**src/rtl/wb_rr_arbiter_if.sv**
```systemverilog
// Bus bundle for the round-robin Wishbone arbiter: the per-master request
// side, the shared slave side, and the grant/busy status.
// The arbiter uses the slave modport (it is the slave of every master);
// the master modport is the view of whatever drives the masters and slave.
interface wb_rr_arbiter_if #(
    parameter int N_MST  = 4,
    parameter int ADDR_W = 24,
    parameter int DATA_W = 16
);
    logic [N_MST-1:0]        i_m_cyc;
    logic [N_MST-1:0]        i_m_stb;
    logic [N_MST*ADDR_W-1:0] i_m_adr;
    logic [N_MST*DATA_W-1:0] i_m_dat;
    logic [N_MST-1:0]        i_m_we;
    logic [2*N_MST-1:0]      i_m_sel;
    logic [N_MST-1:0]        i_m_8_burst;
    logic [N_MST-1:0]        i_m_4_burst;
    logic [N_MST-1:0]        o_m_ack;
    logic [N_MST-1:0]        o_m_err;
    logic                    o_cyc;
    logic                    o_stb;
    logic [ADDR_W-1:0]       o_adr;
    logic [DATA_W-1:0]       o_dat;
    logic                    o_we;
    logic [1:0]              o_sel;
    logic                    o_8_burst;
    logic                    o_4_burst;
    logic                    i_ack;
    logic                    i_err;
    logic [N_MST-1:0]        o_grant;
    logic                    o_busy;

    modport slave (
        input  i_m_cyc, i_m_stb, i_m_adr, i_m_dat, i_m_we, i_m_sel,
               i_m_8_burst, i_m_4_burst, i_ack, i_err,
        output o_m_ack, o_m_err, o_cyc, o_stb, o_adr, o_dat, o_we, o_sel,
               o_8_burst, o_4_burst, o_grant, o_busy
    );

    modport master (
        output i_m_cyc, i_m_stb, i_m_adr, i_m_dat, i_m_we, i_m_sel,
               i_m_8_burst, i_m_4_burst, i_ack, i_err,
        input  o_m_ack, o_m_err, o_cyc, o_stb, o_adr, o_dat, o_we, o_sel,
               o_8_burst, o_4_burst, o_grant, o_busy
    );
endinterface

```
**src/rtl/wb_rr_arbiter.sv**
```systemverilog
// N-master round-robin Wishbone arbiter. A granted master keeps the bus for
// as long as it holds cyc (bursts and stb gaps included); ownership then
// rotates starting after the previous owner. A watchdog aborts a transfer
// whose stb sits unanswered for TIMEOUT cycles and reports err to the owner.
module wb_rr_arbiter #(
    parameter int N_MST   = 4,
    parameter int ADDR_W  = 24,
    parameter int DATA_W  = 16,
    parameter int TIMEOUT = 255
) (
    input  logic           i_clk,
    input  logic           i_rst_n,
    wb_rr_arbiter_if.slave bus
);
    localparam int PTR_W = (N_MST > 1) ? $clog2(N_MST) : 1;
    localparam logic [7:0]       TO_LAST  = 8'(TIMEOUT - 1);
    localparam logic [PTR_W-1:0] PTR_INIT = PTR_W'(N_MST - 1);

    typedef enum logic [1:0] {
        ST_IDLE  = 2'd0,
        ST_GRANT = 2'd1,
        ST_ERR   = 2'd2,
        ST_DRAIN = 2'd3
    } state_t;

    state_t             state_r, state_s;
    logic [PTR_W-1:0]   ptr_r, ptr_s;
    logic [PTR_W-1:0]   owner_r, owner_s;
    logic [N_MST-1:0]   grant_r, grant_s;
    logic [7:0]         cnt_r, cnt_s;
    logic [PTR_W-1:0]   pick_s;
    logic               pick_vld_s;
    logic               own_cyc_s;
    logic               own_stb_s;
    logic               stall_s;
    logic [N_MST-1:0]   ack_s;
    logic [N_MST-1:0]   err_s;

    // Index of the master 'offs' positions after 'base', wrapping at N_MST.
    function automatic logic [PTR_W-1:0] rr_idx(input logic [PTR_W-1:0] base, input int offs);
        int sum;
        sum = int'(base) + offs;
        return PTR_W'((sum >= N_MST) ? (sum - N_MST) : sum);
    endfunction

    assign own_cyc_s   = bus.i_m_cyc[owner_r];
    assign own_stb_s   = bus.i_m_stb[owner_r];
    assign stall_s     = own_cyc_s & own_stb_s & ~bus.i_ack & ~bus.i_err;
    assign bus.o_m_ack = ack_s;
    assign bus.o_m_err = err_s;
    assign bus.o_grant = grant_r;
    assign bus.o_busy  = (state_r != ST_IDLE);

    // Round-robin scan: first requester after the last owner, using this cycle's cyc.
    always_comb begin
        pick_s     = '0;
        pick_vld_s = 1'b0;
        for (int i = 1; i <= N_MST; i++) begin
            if (!pick_vld_s && bus.i_m_cyc[rr_idx(ptr_r, i)]) begin
                pick_s     = rr_idx(ptr_r, i);
                pick_vld_s = 1'b1;
            end else begin
                pick_s     = pick_s;
                pick_vld_s = pick_vld_s;
            end
        end
    end

    // Mux the owner onto the slave bus and route slave responses back to the owner only.
    always_comb begin
        bus.o_cyc = 1'b0;
        bus.o_stb = 1'b0;
        ack_s     = '0;
        err_s     = '0;
        if (|grant_r) begin
            bus.o_adr     = bus.i_m_adr[int'(owner_r)*ADDR_W +: ADDR_W];
            bus.o_dat     = bus.i_m_dat[int'(owner_r)*DATA_W +: DATA_W];
            bus.o_we      = bus.i_m_we[owner_r];
            bus.o_sel     = bus.i_m_sel[int'(owner_r)*2 +: 2];
            bus.o_8_burst = bus.i_m_8_burst[owner_r];
            bus.o_4_burst = bus.i_m_4_burst[owner_r];
        end else begin
            bus.o_adr     = '0;
            bus.o_dat     = '0;
            bus.o_we      = 1'b0;
            bus.o_sel     = 2'b00;
            bus.o_8_burst = 1'b0;
            bus.o_4_burst = 1'b0;
        end
        case (state_r)
            ST_GRANT: begin
                bus.o_cyc      = own_cyc_s;
                bus.o_stb      = own_cyc_s & own_stb_s;
                ack_s[owner_r] = bus.i_ack;
                err_s[owner_r] = bus.i_err;
            end
            ST_ERR: begin
                err_s[owner_r] = 1'b1;
            end
            default: begin
                bus.o_cyc = 1'b0;
            end
        endcase
    end

    // Next-state logic: grant, hold while owner cyc is high, watchdog abort, drain.
    always_comb begin
        state_s = state_r;
        ptr_s   = ptr_r;
        owner_s = owner_r;
        grant_s = grant_r;
        cnt_s   = cnt_r;
        case (state_r)
            ST_IDLE: begin
                cnt_s = 8'd0;
                if (pick_vld_s) begin
                    owner_s = pick_s;
                    grant_s = {{(N_MST-1){1'b0}}, 1'b1} << pick_s;
                    state_s = ST_GRANT;
                end else begin
                    grant_s = '0;
                end
            end
            ST_GRANT: begin
                if (!own_cyc_s) begin
                    ptr_s   = owner_r;
                    grant_s = '0;
                    cnt_s   = 8'd0;
                    state_s = ST_IDLE;
                end else if (stall_s) begin
                    if (cnt_r == TO_LAST) begin
                        cnt_s   = 8'd0;
                        state_s = ST_ERR;
                    end else begin
                        cnt_s = cnt_r + 8'd1;
                    end
                end else begin
                    cnt_s = 8'd0;
                end
            end
            ST_ERR: begin
                state_s = ST_DRAIN;
            end
            ST_DRAIN: begin
                if (!own_cyc_s) begin
                    ptr_s   = owner_r;
                    grant_s = '0;
                    state_s = ST_IDLE;
                end else begin
                    state_s = ST_DRAIN;
                end
            end
            default: begin
                grant_s = '0;
                state_s = ST_IDLE;
            end
        endcase
    end

    // State, pointer, owner, grant and watchdog registers.
    always_ff @(posedge i_clk or negedge i_rst_n) begin
        if (!i_rst_n) begin
            state_r <= ST_IDLE;
            ptr_r   <= PTR_INIT;
            owner_r <= '0;
            grant_r <= '0;
            cnt_r   <= 8'd0;
        end else begin
            state_r <= state_s;
            ptr_r   <= ptr_s;
            owner_r <= owner_s;
            grant_r <= grant_s;
            cnt_r   <= cnt_s;
        end
    end
endmodule

```
**src/flat_wrapper.sv**
```systemverilog
// flat-port wrapper written by rule: the top's interface ports become plain ports
module wb_rr_arbiter_flat 
#(
    parameter int N_MST   = 4,
    parameter int ADDR_W  = 24,
    parameter int DATA_W  = 16,
    parameter int TIMEOUT = 255
)
  (i_clk, i_rst_n, bus_i_m_cyc, bus_i_m_stb, bus_i_m_adr, bus_i_m_dat, bus_i_m_we, bus_i_m_sel, bus_i_m_8_burst, bus_i_m_4_burst, bus_i_ack, bus_i_err, bus_o_m_ack, bus_o_m_err, bus_o_cyc, bus_o_stb, bus_o_adr, bus_o_dat, bus_o_we, bus_o_sel, bus_o_8_burst, bus_o_4_burst, bus_o_grant, bus_o_busy);
  wb_rr_arbiter_if #(.N_MST(N_MST), .ADDR_W(ADDR_W), .DATA_W(DATA_W)) bus_i ();
  input  logic i_clk;
  input  logic i_rst_n;
  input wire logic [$bits(bus_i.i_m_cyc)-1:0] bus_i_m_cyc;
  input wire logic [$bits(bus_i.i_m_stb)-1:0] bus_i_m_stb;
  input wire logic [$bits(bus_i.i_m_adr)-1:0] bus_i_m_adr;
  input wire logic [$bits(bus_i.i_m_dat)-1:0] bus_i_m_dat;
  input wire logic [$bits(bus_i.i_m_we)-1:0] bus_i_m_we;
  input wire logic [$bits(bus_i.i_m_sel)-1:0] bus_i_m_sel;
  input wire logic [$bits(bus_i.i_m_8_burst)-1:0] bus_i_m_8_burst;
  input wire logic [$bits(bus_i.i_m_4_burst)-1:0] bus_i_m_4_burst;
  input wire logic [$bits(bus_i.i_ack)-1:0] bus_i_ack;
  input wire logic [$bits(bus_i.i_err)-1:0] bus_i_err;
  output wire logic [$bits(bus_i.o_m_ack)-1:0] bus_o_m_ack;
  output wire logic [$bits(bus_i.o_m_err)-1:0] bus_o_m_err;
  output wire logic [$bits(bus_i.o_cyc)-1:0] bus_o_cyc;
  output wire logic [$bits(bus_i.o_stb)-1:0] bus_o_stb;
  output wire logic [$bits(bus_i.o_adr)-1:0] bus_o_adr;
  output wire logic [$bits(bus_i.o_dat)-1:0] bus_o_dat;
  output wire logic [$bits(bus_i.o_we)-1:0] bus_o_we;
  output wire logic [$bits(bus_i.o_sel)-1:0] bus_o_sel;
  output wire logic [$bits(bus_i.o_8_burst)-1:0] bus_o_8_burst;
  output wire logic [$bits(bus_i.o_4_burst)-1:0] bus_o_4_burst;
  output wire logic [$bits(bus_i.o_grant)-1:0] bus_o_grant;
  output wire logic [$bits(bus_i.o_busy)-1:0] bus_o_busy;
  assign bus_i.i_m_cyc = bus_i_m_cyc;
  assign bus_i.i_m_stb = bus_i_m_stb;
  assign bus_i.i_m_adr = bus_i_m_adr;
  assign bus_i.i_m_dat = bus_i_m_dat;
  assign bus_i.i_m_we = bus_i_m_we;
  assign bus_i.i_m_sel = bus_i_m_sel;
  assign bus_i.i_m_8_burst = bus_i_m_8_burst;
  assign bus_i.i_m_4_burst = bus_i_m_4_burst;
  assign bus_i.i_ack = bus_i_ack;
  assign bus_i.i_err = bus_i_err;
  assign bus_o_m_ack = bus_i.o_m_ack;
  assign bus_o_m_err = bus_i.o_m_err;
  assign bus_o_cyc = bus_i.o_cyc;
  assign bus_o_stb = bus_i.o_stb;
  assign bus_o_adr = bus_i.o_adr;
  assign bus_o_dat = bus_i.o_dat;
  assign bus_o_we = bus_i.o_we;
  assign bus_o_sel = bus_i.o_sel;
  assign bus_o_8_burst = bus_i.o_8_burst;
  assign bus_o_4_burst = bus_i.o_4_burst;
  assign bus_o_grant = bus_i.o_grant;
  assign bus_o_busy = bus_i.o_busy;
  wb_rr_arbiter #(.N_MST(N_MST), .ADDR_W(ADDR_W), .DATA_W(DATA_W), .TIMEOUT(TIMEOUT)) u_core (.i_clk(i_clk), .i_rst_n(i_rst_n), .bus(bus_i));
endmodule
```
**config.mk**
```make
export PLATFORM = ihp-sg13g2
export DESIGN_NAME = wb_rr_arbiter_flat
export DESIGN_NICKNAME = d
export VERILOG_FILES = /design/src/rtl/wb_rr_arbiter_if.sv /design/src/rtl/wb_rr_arbiter.sv /design/src/flat_wrapper.sv
export SDC_FILE = /design/constraint.sdc
export NUM_CORES = 1
export LEC_CHECK = 0
export BUFFER_PORTS_ARGS = -buffer_cell sg13g2_buf_1
export CORE_UTILIZATION = 30
export DETAILED_ROUTE_END_ITERATION = 10
export SETUP_SLACK_MARGIN = 0.4
export SLEW_MARGIN = 5
export SYNTH_ARGS = -nofsm -noshare
export SYNTH_HDL_FRONTEND = slang
export SYNTH_SLANG_ARGS = --single-unit
```
**constraint.sdc**
```tcl
create_clock -name i_clk -period 2.5 [get_ports i_clk]
set_input_delay 0.375 -clock i_clk [delete_from_list [all_inputs] [get_ports i_clk]]
set_output_delay 0.375 -clock i_clk [all_outputs]
set_load 0.1 [all_outputs]
```
# Word level (Yosys, flattened, before mapping)
# Index checks and enable logic that the tools add are counted.
dict set report totals {
  reg_bits 18
  latch_bits 0
  mem_bits_rw 0
  romBits 0
  wordCells 117
  mem_count 0
}
dict set report op_classes {
  addsub 9
  mul 1
  n_div 0
  order_cmp 10
  eq_ne 8
  shifts 4
  muxes 55
  bitwise_logic 8
  reduce_logical 17
}
# cell n
set op_table {}
lappend op_table {{96-bit by 32-bit variable part select with 24-bit output} 1}
lappend op_table {{64-bit by 7-bit variable part select with 16-bit output} 1}
lappend op_table {{2-bit 2-to-1 mux} 14}
lappend op_table {{24-bit 2-to-1 mux} 1}
lappend op_table {{8-bit 2-to-1 mux} 3}
lappend op_table {{1-bit 2-to-1 mux} 19}
lappend op_table {{1-bit binary-select mux with 2-bit select} 9}
lappend op_table {{16-bit 2-to-1 mux} 1}
lappend op_table {{4-bit one-hot mux with 2 select lines} 2}
lappend op_table {{8-bit one-hot mux with 2 select lines} 1}
lappend op_table {{2-bit by 3-bit less-than comparator with 1-bit output (second input constant)} 5}
lappend op_table {{4-bit 2-to-1 mux} 3}
lappend op_table {{3-bit >= comparator (second input constant)} 3}
lappend op_table {{8-bit by 1-bit adder with 8-bit output (second input constant)} 1}
lappend op_table {{4-bit AND} 2}
lappend op_table {{8-bit == test (second input constant)} 1}
lappend op_table {{2-bit one-hot mux with 4 select lines} 1}
lappend op_table {{8-bit by 4-bit variable part select with 2-bit output} 1}
lappend op_table {{2-bit by 1-bit subtractor with 2-bit output (second input constant)} 4}
lappend op_table {{2-bit by 2-bit adder with 3-bit output (second input constant)} 2}
lappend op_table {{3-bit != test (second input constant)} 2}
lappend op_table {{2-bit AND reduction} 3}
lappend op_table {{2-bit nonzero test} 3}
lappend op_table {{2-bit by 3-bit adder with 4-bit output (second input constant)} 1}
lappend op_table {{other kinds (18)} 28}

# Depth between registers and ports, before layout
dict set report logic_depth {
  depth_word 18
  ltp_mapped 7
}

# Least setup slack after synthesis
# Ideal clock, no wire load.
dict set report synth_path {
  kind {input -> output}
  startpoint {input port bus_i_m_cyc[2]}
  endpoint {output port bus_o_stb}
  arrival_ns 1.598
  path_slack_ns 0.527
  cell_stages 3
  path_buffers 0
  cell_sequence {mux4_1 > nand2_2 > nor3_1}
}
dict set report synth_between {
  elab_chain_len 4
}
# element line
set synth_lines {}
lappend synth_lines {{start, declared} flat_wrapper.sv:13} ;# input wire logic [$bits(bus_i.i_m_cyc)-1:0] bus_i_m_cyc;
lappend synth_lines {{1-bit binary-select mux with 2-bit select} wb_rr_arbiter.sv:46} ;# assign own_cyc_s = bus.i_m_cyc[owner_r];
lappend synth_lines {{1-bit 2-to-1 mux (implied by the code)} wb_rr_arbiter.sv:46}
lappend synth_lines {{1-bit AND} wb_rr_arbiter.sv:93} ;# bus.o_stb = own_cyc_s & own_stb_s;
lappend synth_lines {{1-bit 2-to-1 mux} wb_rr_arbiter.sv:90} ;# case (state_r)
lappend synth_lines {{end, declared} flat_wrapper.sv:26} ;# output wire logic [$bits(bus_i.o_stb)-1:0] bus_o_stb;
# No other way between the ends. The select of a mux whose other input is x is not followed.

# Final worst setup path
dict set report layout_path {
  startpoint {register u_core.owner_r[0]}
  endpoint {output port bus_o_adr[5]}
}
dict set report layout_between {
  elab_chain_len 3
}
# element line
set layout_lines {}
lappend layout_lines {{start, declared} wb_rr_arbiter.sv:28} ;# logic [PTR_W-1:0] owner_r, owner_s;
lappend layout_lines {{start signal, assigned} wb_rr_arbiter.sv:171} ;# owner_r <= owner_s;
lappend layout_lines {{2-bit by 2-bit multiplier with 4-bit output} wb_rr_arbiter.sv:76} ;# bus.o_adr = bus.i_m_adr[int'(owner_r)*ADDR_W +: ADDR_W];
lappend layout_lines {{96-bit by 32-bit variable part select with 24-bit output} wb_rr_arbiter.sv:76}
lappend layout_lines {{24-bit 2-to-1 mux} wb_rr_arbiter.sv:75} ;# if (|grant_r) begin
lappend layout_lines {{end, declared} flat_wrapper.sv:27} ;# output wire logic [$bits(bus_i.o_adr)-1:0] bus_o_adr;
# No other way between the ends.

==> metrics <==
outcome=complete, no violations; Routed WL per cell=30.70 um; number of H-tree levels=2; Fin. Hold Viols=0; Max Slew Vio Count=0; Mapped Area=0.004222 mm^2; Seq/Total Area, Yosys=0.2089; Yosys reg bits=18; drt first pass iters=4; nets@finish=between 700 and 800; total negative slack=0 ns; final worst-path cycle share=0.7821; Die H=about 150 um; WL final=~16000 um; Die Area=between 0.02 and 0.025 mm^2; Critical Path AT=1.58 ns; Main synth FF type=dfrbpq_1; via count=roughly 2800; number of antenna diodes=0; CTS tree=done; DRT iter0 DRCs=~120; HP Class=reg -> reg; Final min period=~2 ns; FF-to-FF setup slack=roughly 1.1 ns; crit-path max FO=8; layout cell share with drive strength beyond 1=0.02718; GRT Residual Overflow=0; clock skew=slightly below 0.004 ns; largest net degree at the start of global routing=9; Fillers=855; drt drc=0; Max-Cap Viols=0; FF-to-FF Start=u_core.owner_r[1]; slew margin rel.=0.8215; final count of negative-setup-slack endpoints=0; global-route wire length before repair=between 20000 and 25000 um; HP Start=u_core.bus.o_grant[0]; postcts setup bufs=0; # port buffers=between 200 and 300; Root Buffer=buf_4; Req. time, crit path=2.12 ns; Initial Utilization=0.3051; vias in the first global route=3065; Detailed Place HPWL=about 14000 um; Via-to-Cell Ratio=5.532; Synth Instances=245; Worst setup SP type=register; IO Pins=252; GPL Wtd Cong=around 0.62; Routed Antenna Nets=0; CTS clk-pin slew, worst paths=approximately 0.04 ns; Metal2 GRT Util=0.2037; Avg Inst Size Synth=17.23 um^2; Core Area=between 0.01 and 0.015 mm^2; Cell variety after synth=26; max-fanout violation count=0; kind of critical path=reg -> out; Clock Tree Buf Depth=2; Worst-Margin Slew=around 0.45 ns; Die W=between 150 and 200 um; P&R area growth vs syn=46.88%; fmax=~0.51 GHz; busiest grt layer=Metal2; crit path from=u_core.owner_r[0]; Global Route Usage Sum=0.08808; # rows=31; antenna violations before repair=0; CP endpoint kind=output port; tap cells=0; Clock Latency Late Sink=0.18 ns; dpl cells=approximately 510; grt Metal4 use=0; Yosys warnings=1; syn nets=about 440; RSZ-0062 raised after global routing=false; CTS buffer count=5; Metal3 GRT Util=0.1539; Non-Filler Instances=~520; Clock Sinks=18
layout by cell type (no fill, tap or decap):
cell,Yosys,layout
nand4_1,3,3
buf_4,0,5
nand2_1,18,18
nand2_2,1,1
nand3_1,7,7
or2_1,2,2
dfrbpq_1,18,18
nand2b_1,3,3
buf_2,6,8
a22oi_1,3,3
mux4_1,46,46
a221oi_1,1,1
nand3b_1,2,2
xnor2_1,1,1
inv_1,13,15
nor2b_1,47,47
a21o_1,2,2
mux2_1,3,3
buf_1,12,274
xor2_1,1,1
nor4_1,2,2
a21oi_1,9,9
and2_1,3,3
nor3_1,6,6
nor2_1,23,23
o21ai_1,12,12
path summary, 6_finish.rpt:
check / cells past startpoint / to
hold / removal: 2 / u_core.bus.o_grant[0]
max in group asynchronous: 3 / u_core.bus.o_grant[0]
setup / recovery: 5 / bus_o_adr[5]
hold reg to reg: 2 / u_core.bus.o_grant[0]
setup reg to reg: 7 / u_core.cnt_r[3]
min in group asynchronous: 1 / u_core.cnt_r[7]
what timing repair did:
item | 4_1_cts | 5_1_grt
hold buffers | 0 | 0
resized for setup | 0 | 1
setup endpoints to repair | 0 | 1
state kept, by name, indices dropped and copies added, names as in the netlist:
register            cells
u_core.bus.o_grant      4
u_core.cnt_r            8
u_core.owner_r          2
u_core.ptr_r            2
u_core.state_r          2
worst max-delay path, stage by stage, from the launching register on:
cell      delay (ns)
dfrbpq_1        0.30
buf_2           0.19
buf_2           0.23
mux4_1          0.20
nor2b_1         0.10
buf_1           0.37
per-stage QoR:
stage / utilization / cell area, um^2 / hold WS (ns) / setup slack (ns)
2_1_floorplan: - / 4222 / 0.2913 / 0.5269
3_3_place_gp: 0.4420 / 6116 / 0.3035 / 0.7289
3_5_place_dp: 0.4420 / 6116 / 0.3007 / 0.7126
4_1_cts: 0.4481 / 6200 / 0.3132 / 0.4985
5_1_grt: 0.4482 / 6202 / 0.3346 / 0.4153
6_report: 0.4482 / 6202 / 0.3108 / 0.5448
layer usage:
metal | share of wire | wire length, um
Metal2 | 0.48 | 7634
Metal3 | 0.50 | 7938
Metal4 | 0.015 | 236
Metal5 | 0 | 0
layout make-up:
| class | count | area, um^2 | area share |
|---|---|---|---|
| Inverter | 13 | 70.76 | 0.01141 |
| Clock inverter | 2 | 10.89 | 0.001755 |
| Clock buffer | 5 | 72.58 | 0.01170 |
| Multi-Input combinational cell | 195 | 3104 | 0.5006 |
| Timing Repair Buffer | 282 | 2061 | 0.3324 |
| Sequential cell | 18 | 881.8 | 0.1422 |
cell usage after synthesis (6+ instances only):
| master | n | area share |
|---|---|---|
| nor2_1 | 23 | 0.040 |
| a21oi_1 | 9 | 0.019 |
| nand2_1 | 18 | 0.031 |
| nor3_1 | 6 | 0.013 |
| inv_1 | 13 | 0.017 |
| o21ai_1 | 12 | 0.026 |
| nand3_1 | 7 | 0.015 |
| buf_1 | 12 | 0.021 |
| mux4_1 | 46 | 0.42 |
| nor2b_1 | 47 | 0.10 |
| buf_2 | 6 | 0.013 |
| dfrbpq_1 | 18 | 0.21 |
kinds of logic after synthesis:
group | count (synthesis) | share of synthesized area
AO/OA/AOI/OAI | 27 | 0.06229
XOR/XNOR | 2 | 0.006876
buffers and inverters | 32 | 0.05587
flip-flops | 18 | 0.2089
multiplexers | 49 | 0.4280
AND/OR/NAND/NOR | 117 | 0.2381
Power is left out: the tool's default activity adds up to more than one toggle a clock period on the data nets, which glitch-free logic cannot reach.
